--- src/rtl/iq_sweep_pkg.sv ---
// Shared types and constants for the IQ frequency-sweep controller.
package iq_sweep_pkg;

  typedef enum logic [1:0] {
    IDLE    = 2'd0,
    SETTLE  = 2'd1,
    CAPTURE = 2'd2,
    OUTPUT  = 2'd3
  } sweep_state_t;

  localparam int PHASE_W_DEF = 32;
  localparam int DATA_W_DEF  = 14;

  // Sum of 2^acc_log2 signed data_w samples fits in data_w + acc_log2 bits.
  function automatic int acc_width(input int data_w, input int acc_log2);
    return data_w + acc_log2;
  endfunction

endpackage

--- src/rtl/iq_avg_accum.sv ---
// Dual-channel signed accumulator: sums 2^ACC_LOG2 enabled samples and
// presents the arithmetic-shift average of each channel.
module iq_avg_accum
  import iq_sweep_pkg::*;
#(
  parameter int DATA_W   = DATA_W_DEF,
  parameter int ACC_LOG2 = 4
) (
  input  logic                     i_clk,
  input  logic                     i_reset,
  input  logic                     i_clr,
  input  logic                     i_en,
  input  logic signed [DATA_W-1:0] i_i,
  input  logic signed [DATA_W-1:0] i_q,
  output logic        [DATA_W-1:0] o_avg_i,
  output logic        [DATA_W-1:0] o_avg_q,
  output logic                     o_cnt_done
);

  localparam int ACC_W = acc_width(DATA_W, ACC_LOG2);
  localparam int CNT_W = ACC_LOG2 + 1;
  localparam logic [CNT_W-1:0] CNT_LAST = CNT_W'((1 << ACC_LOG2) - 1);

  logic signed [ACC_W-1:0] r_acc_i;
  logic signed [ACC_W-1:0] r_acc_q;
  logic        [CNT_W-1:0] r_cnt;
  logic signed [ACC_W-1:0] w_ext_i;
  logic signed [ACC_W-1:0] w_ext_q;

  assign w_ext_i = ACC_W'(i_i);
  assign w_ext_q = ACC_W'(i_q);

  always_ff @(posedge i_clk) begin
    if (i_reset || i_clr) begin
      r_acc_i <= '0;
      r_acc_q <= '0;
      r_cnt   <= '0;
    end else if (i_en) begin
      r_acc_i <= r_acc_i + w_ext_i;
      r_acc_q <= r_acc_q + w_ext_q;
      r_cnt   <= r_cnt + 1'b1;
    end
  end

  // High when the next enabled sample completes the set.
  assign o_cnt_done = (r_cnt == CNT_LAST);
  assign o_avg_i    = DATA_W'(r_acc_i >>> ACC_LOG2);
  assign o_avg_q    = DATA_W'(r_acc_q >>> ACC_LOG2);

endmodule

--- src/rtl/iq_sweep_controller.sv ---
// Steps the NCO phase increment across a sweep, settles, averages I/Q per point.
// Optional IQ_SWEEP_PINGPONG_EN: sweep bounces between start and stop until abort.
module iq_sweep_controller
  import iq_sweep_pkg::*;
#(
  parameter int PHASE_W  = PHASE_W_DEF,
  parameter int DATA_W   = DATA_W_DEF,
  parameter int ACC_LOG2 = 4,
  parameter int SETTLE_W = 16,
  parameter int INDEX_W  = 16
) (
  input  logic                CLK,
  input  logic                reset,
  input  logic                start,
  input  logic                abort,
  input  logic [PHASE_W-1:0]  cfg_phase_start,
  input  logic [PHASE_W-1:0]  cfg_phase_stop,
  input  logic [PHASE_W-1:0]  cfg_phase_step,
  input  logic [SETTLE_W-1:0] cfg_settle,
  output logic [PHASE_W-1:0]  phase_inc,
  input  logic                iq_valid,
  input  logic [DATA_W-1:0]   i_in,
  input  logic [DATA_W-1:0]   q_in,
  output logic                res_valid,
  input  logic                res_ready,
  output logic [DATA_W-1:0]   res_i,
  output logic [DATA_W-1:0]   res_q,
  output logic [INDEX_W-1:0]  res_index,
  output logic                res_last,
  output logic                busy,
  output logic                done,
  output logic [1:0]          dbg_state
);

  sweep_state_t        r_state;
  sweep_state_t        w_next;
  logic [PHASE_W-1:0]  r_phase_inc;
  logic [PHASE_W-1:0]  r_stop;
  logic [PHASE_W-1:0]  r_step;
  logic [SETTLE_W-1:0] r_settle_cfg;
  logic [SETTLE_W-1:0] r_settle_cnt;
  logic [INDEX_W-1:0]  r_index;
  logic                r_done;

  logic                w_start_acc;
  logic                w_handshake;
  logic                w_settle_zero;
  logic                w_acc_en;
  logic                w_acc_clr;
  logic                w_cnt_done;
  logic [PHASE_W:0]    w_sum_up;
  logic                w_last_up;
  logic                w_last;
  logic [DATA_W-1:0]   w_avg_i;
  logic [DATA_W-1:0]   w_avg_q;

  // Result handshake: res_valid rises in OUTPUT and holds with res_* stable;
  // a transfer happens on any clock edge where res_valid and res_ready are both high.
  assign w_start_acc   = (r_state == IDLE) && start;
  assign w_handshake   = (r_state == OUTPUT) && res_ready;
  assign w_settle_zero = (r_settle_cnt == '0);
  assign w_acc_en      = (r_state == CAPTURE) && iq_valid;
  assign w_acc_clr     = abort || w_start_acc || w_handshake;

  assign w_sum_up  = {1'b0, r_phase_inc} + {1'b0, r_step};
  assign w_last_up = (w_sum_up > {1'b0, r_stop}) || (r_step == '0);

`ifdef IQ_SWEEP_PINGPONG_EN
  logic [PHASE_W-1:0] r_start;
  logic               r_dir_down;
  logic [PHASE_W:0]   w_sum_dn;
  logic               w_last_dn;
  logic               w_go_down;

  assign w_sum_dn  = {1'b0, r_start} + {1'b0, r_step};
  assign w_last_dn = ({1'b0, r_phase_inc} < w_sum_dn) || (r_step == '0);
  assign w_last    = r_dir_down ? w_last_dn : w_last_up;
  assign w_go_down = r_dir_down ^ w_last;
`else
  assign w_last    = w_last_up || (r_index == '1);
`endif

  always_ff @(posedge CLK) begin
    if (reset) r_state <= IDLE;
    else       r_state <= w_next;
  end

  always_comb begin
    w_next = r_state;
    if (abort) begin
      w_next = IDLE;
    end else begin
      case (r_state)
        IDLE:    if (start) w_next = SETTLE;
        SETTLE:  if (w_settle_zero) w_next = CAPTURE;
        CAPTURE: if (w_acc_en && w_cnt_done) w_next = OUTPUT;
        OUTPUT: begin
`ifdef IQ_SWEEP_PINGPONG_EN
          if (res_ready) w_next = SETTLE;
`else
          if (res_ready) w_next = w_last ? IDLE : SETTLE;
`endif
        end
        default: w_next = IDLE;
      endcase
    end
  end

  always_ff @(posedge CLK) begin
    if (reset || abort) begin
      r_phase_inc  <= '0;
      r_stop       <= '0;
      r_step       <= '0;
      r_settle_cfg <= '0;
      r_settle_cnt <= '0;
      r_index      <= '0;
      r_done       <= 1'b0;
`ifdef IQ_SWEEP_PINGPONG_EN
      r_start      <= '0;
      r_dir_down   <= 1'b0;
`endif
    end else begin
      r_done <= 1'b0;
      if (w_start_acc) begin
        r_phase_inc  <= cfg_phase_start;
        r_stop       <= cfg_phase_stop;
        r_step       <= cfg_phase_step;
        r_settle_cfg <= cfg_settle;
        r_settle_cnt <= cfg_settle;
        r_index      <= '0;
`ifdef IQ_SWEEP_PINGPONG_EN
        r_start      <= cfg_phase_start;
        r_dir_down   <= 1'b0;
`endif
      end else if ((r_state == SETTLE) && !w_settle_zero) begin
        r_settle_cnt <= r_settle_cnt - 1'b1;
      end else if (w_handshake) begin
`ifdef IQ_SWEEP_PINGPONG_EN
        r_dir_down   <= w_go_down;
        r_phase_inc  <= w_go_down ? (r_phase_inc - r_step) : (r_phase_inc + r_step);
        r_index      <= r_index + 1'b1;
        r_settle_cnt <= r_settle_cfg;
`else
        if (w_last) begin
          r_done <= 1'b1;
        end else begin
          r_phase_inc  <= r_phase_inc + r_step;
          r_index      <= r_index + 1'b1;
          r_settle_cnt <= r_settle_cfg;
        end
`endif
      end
    end
  end

  iq_avg_accum #(
    .DATA_W   (DATA_W),
    .ACC_LOG2 (ACC_LOG2)
  ) u_accum (
    .i_clk      (CLK),
    .i_reset    (reset),
    .i_clr      (w_acc_clr),
    .i_en       (w_acc_en),
    .i_i        (i_in),
    .i_q        (q_in),
    .o_avg_i    (w_avg_i),
    .o_avg_q    (w_avg_q),
    .o_cnt_done (w_cnt_done)
  );

  assign phase_inc = r_phase_inc;
  assign res_valid = (r_state == OUTPUT);
  assign res_i     = res_valid ? w_avg_i : '0;
  assign res_q     = res_valid ? w_avg_q : '0;
  assign res_index = r_index;
  assign res_last  = res_valid && w_last;
  assign busy      = (r_state != IDLE);
  assign done      = r_done;
  assign dbg_state = r_state;

endmodule

--- config.mk ---
export PLATFORM = ihp-sg13g2
export DESIGN_NAME = iq_sweep_controller
export DESIGN_NICKNAME = d
export VERILOG_FILES = /design/src/rtl/iq_sweep_pkg.sv /design/src/rtl/iq_avg_accum.sv /design/src/rtl/iq_sweep_controller.sv
export SDC_FILE = /design/constraint.sdc
export NUM_CORES = 1
export LEC_CHECK = 0
export BUFFER_PORTS_ARGS = -buffer_cell sg13g2_buf_4
export CORE_UTILIZATION = 58
export DETAILED_ROUTE_END_ITERATION = 10
export PLACE_DENSITY = 0.87
export SYNTH_ARGS = -nofsm -noshare
export SYNTH_HDL_FRONTEND = slang
export SYNTH_SLANG_ARGS = --single-unit
--- constraint.sdc ---
create_clock -name CLK -period 3.5 [get_ports CLK]
set_input_delay 0.525 -clock CLK [delete_from_list [all_inputs] [get_ports CLK]]
set_output_delay 0.525 -clock CLK [all_outputs]
set_load 0.01 [all_outputs]
==> metrics.sh <==
CLKSINKCOUNT=188
HPWL_UM=49700
ARR_TIME_CRIT_PATH_NS=3.20
CTS-HTREE-LEVELS=5
PIN_COUNT_OF_THE_BIGGEST_NET_ENTERING_GLOBAL_ROUTING=17
GLOBAL_ROUTE.USAGE.METAL3_PCT=19.0
RSZ_0062_RAISED_AFTER_GLOBAL_ROUTING='true'
DRT-VIAS-PER-INSTANCE=6.35
SYN_TO_FINAL_GROWTH_PCT=24.4
AREA_OF_THE_DIE_UM2=61800
WORST_SETUP_START_KIND='flop'
GLOBAL_ROUTE.PEAK_USAGE_LAYER='Metal2'
ANTENNA_CELLS_INSERTED=0
RUN_STATUS='complete, but fails checks'
DIE_WIDTH_UM=249
DRCVIOLATIONCOUNT=0
TIMING.CRITICAL_PATH.REQUIRED_NS=2.97
FINAL-SETUP-VIOL-COUNT=1
MAX_FCLK_MHz=268
CLK_PATH_BUF_DEPTH=3
DRV_FANOUT=1
POST-SYNTH-TOP-AREA-CELL='dfrbpq_1'
SYNTH-WARNING-COUNT=1
FINALMAXSLEWVIOLATIONS=0
FIRST_PASS_GRT_WIRE_LENGTH_UM=102000
MIN_PERIOD_OVER_PERIOD_PCT=106
SKEW_PAIR_LATE_INSERTION_DELAY_NS=0.38
MIN-DELAY-PATH-CLASS='flop to flop'
ANTENNA_VIOLATIONS_BEFORE_REPAIR=0
CRIT_TYPE='flop to output pin'
GR_UTIL_METAL4_PCT=1.94
SYNTH.MOST_COMMON_CELL='nand2_1'
SW_FRAC_OF_TOTAL_PCT=19.9
FINAL_NETS=2663
FINAL_CRITICAL_PERIOD_NS=3.73
TAP_CELLS=0
GP_CONGESTION=0.572
SYNTH_SEQUENTIAL_AREA_RATIO_PCT=34.8
INITIAL_CORE_UTIL_PCT=58.7
YOSYS.AREA.TOP_TYPE_SHARE_PCT=34.8
TRITONCTS='done'
PLACEMENT_ROWS=56
CTS_HOLD_BUFFERS=0
CHIP_HEIGHT_UM=249
IO_BUFFER_COUNT=227
DPL.CELL_COUNT=2330
FINALWORSTSETUPSLACK_NS=-0.227
MEASURED_SLEW_AT_THE_WORST_SLEW_CHECK_PIN_NS=0.435
FINAL_LAYOUT_SIZE_SUFFIX_GT1_SHARE_PCT=14.6
SYNTHESIS.INSTANCES=2026
VDD_IR_DROP_MAX_V=0.00778
GRT_OVERFLOW=0
USE_METAL2_PCT=36.4
YOSYS_REGISTER_BITS=188
CTS-ROOT-BUF='buf_8'
PLACE_AREA_UM2=30100
TIMING.MAX_CAP.VIOLATIONS=0
STDCELL_COUNT=2519
FINAL-HOLD-VIOLATION-COUNT=0
PATH_MAX_FANOUT=5
STATIC_LEAKAGE_uW=0.982
DRT-WIRELENGTH-PER-CELL_UM=26.2
VIOLATIONS_IN_THE_FINAL_REPORTS='fanout limit, setup timing'
CRITICAL_PATH.ENDPOINT_TYPE='output pin'
INITIAL_DRT_MARKERS=1451
IO_PINS=228
FIN_AREA_UM2=32900
MAX_SLEW_MARGIN_PCT=82.6
INTERNAL_POWER_uW=4630
DOMINANTREGCELLSYNTH='dfrbpq_1'
P_SEQ_SHARE_PCT=52.2
R2R_SLACK_NS=0.05
GR-USAGE-ALL-LAYERS_PCT=13.8
SYNTH.TOP_CELLS.BY_AREA='dfrbpq_1, nand2_1, a21oi_1'
DETAILEDROUTE.FIRSTPASSITERATIONCOUNT=5
ROUTE.VIAS.TOTAL=16000
ANTENNA_VIOLATING_NETS_POST_ROUTE=0
CTS_INSERTED_BUFFERS=49
GRT_PASS1_VIAS=15100
PLACEABLECOREAREA_UM2=45100
MAPPEDNETLISTAREA_UM2=26500
POSTSYNTHAREAPERCELL_UM2=13.1
P_SW_uW=1150
FINALCLOCKSKEW_NS=0.00746
POWERDENSITY_nW_PER_UM2=176
POSTROUTEWIRELENGTH_UM=66100
SYNTH_CELL_TYPES=37
CLOCK_GROUP_SHARE_OF_TOTAL_POWER_PCT=35.8
SYNTH_COMMONEST_CELLS='nand2_1, buf_1, a21oi_1, dfrbpq_1, nor2_1'
CLKTRANSATPATHREGS_NS=0.03
COMB_PWR_SHARE_PCT=12.0
-- path summary, 6_finish.rpt --
check / startpoint / end / cells after the start
worst min register to register: r_settle_cfg[0]$_SDFFE_PP0P_ / r_settle_cfg[0]$_SDFFE_PP0P_ / 2
worst min-delay path: r_settle_cfg[0]$_SDFFE_PP0P_ / r_settle_cfg[0]$_SDFFE_PP0P_ / 2
worst max register to register: r_step[1]$_SDFFE_PP0P_ / res_index[9]$_SDFFE_PP0P_ / 22
worst max-delay path: r_step[1]$_SDFFE_PP0P_ / res_last / 19
-- per-stage QoR --
| stage | setup WS, ns | hold slack (ns) | power (uW) | util [%] | setup TNS [ns] |
|---|---|---|---|---|---|
| after CTS | 0.00112 | 0.295 | 5750 | 72.5 | 0 |
| after detailed placement | 0.00805 | 0.290 | 3660 | 66.7 | 0 |
| after global routing | -0.380 | 0.286 | 5950 | 73.0 | -1.97 |
| final | -0.227 | 0.298 | 5780 | 73.0 | -0.227 |
| after floorplan | 0.362 | 0.276 | 3440 | - | 0 |
| after global placement | 0.122 | 0.286 | 3640 | 66.7 | 0 |
-- area by class of cell --
type / instances / area [um2]
Clock buffer: 49 / 1500
Clock inverter: 4 / 21.8
Fill cell: 2076 / 12200
Timing Repair Buffer: 519 / 5610
Inverter: 64 / 350
Sequential cell: 188 / 9240
Multi-Input combinational cell: 1507 / 14800
Tie cell: 188 / 1360
-- sequential cells by signal, summed over array words and instances (netlist names) --
name             flops
r_step              32
done                 1
dbg_state            2
r_stop              32
u_accum.r_cnt        5
r_settle_cfg        16
u_accum.r_acc_i     18
r_settle_cnt        16
phase_inc           32
u_accum.r_acc_q     18
res_index           16
-- power by group through the flow --
| stage | Clock, uW | Sequential, uW | Combinational, uW |
|---|---|---|---|
| 2_1_floorplan | 0 | 3010 | 427 |
| 3_3_place_gp | 0 | 3040 | 605 |
| 3_5_place_dp | 0 | 3040 | 620 |
| 4_1_cts | 2080 | 3010 | 660 |
| 5_1_grt | 2170 | 3020 | 758 |
| 6_report | 2070 | 3020 | 695 |
-- repair_timing --
action / 4_1_cts / 5_1_grt
endpoints found under the hold margin: 0 / 0
pin swaps: 54 / 29
resized for setup: 39 / 26
endpoints found under the setup margin: 22 / 55
setup buffers: 124 / 27
-- critical path, cell delays in order (launching register included) --
cell,delay [ns]
dfrbpq_2,0.20
a22oi_1,0.15
a221oi_1,0.07
buf_2,0.11
buf_1,0.07
or4_1,0.26
a21o_2,0.19
a21o_1,0.15
xnor2_1,0.12
xnor2_1,0.13
nand4_1,0.23
buf_2,0.14
or4_1,0.19
nor4_2,0.17
a221oi_1,0.12
a21oi_2,0.14
a21o_1,0.16
nor2_2,0.07
and2_1,0.08
buf_4,0.08
-- layer usage --
metal / wire length, um / part of all wire [%]
Metal2: 32900 / 50
Metal5: 68 / 0.10
Metal3: 25700 / 39
Metal4: 7420 / 11
-- cells in the final DEF (no fill, tap or decap), drive strengths merged --
master,netlist,routed
nand2b,39,39
xnor2,96,96
or4,7,7
nor3,51,51
tiehi,1,188
or2,29,29
nand2,302,302
and4,12,12
a21oi,200,200
dfrbpq,188,188
o21ai,133,133
a221oi,41,41
and3,11,11
buf,266,568
and2,73,73
a22oi,58,58
inv,64,68
or3,18,18
xor2,52,52
nand3,73,73
nor2b,25,25
mux2,15,15
nand4,24,24
a21o,19,19
nor2,157,157
nand3b,28,28
nor4,44,44
-- cell families after synthesis --
group	share of synthesized area (%)
AOI/OAI and AO/OA	17.0
xor gates and xnor gates	8.12
buffers and inverters	9.64
DFF	34.8
muxes	1.04
other	0.0274
and+or+nand+nor	29.4
No activity file was read; power rests on OpenSTA's default activity.
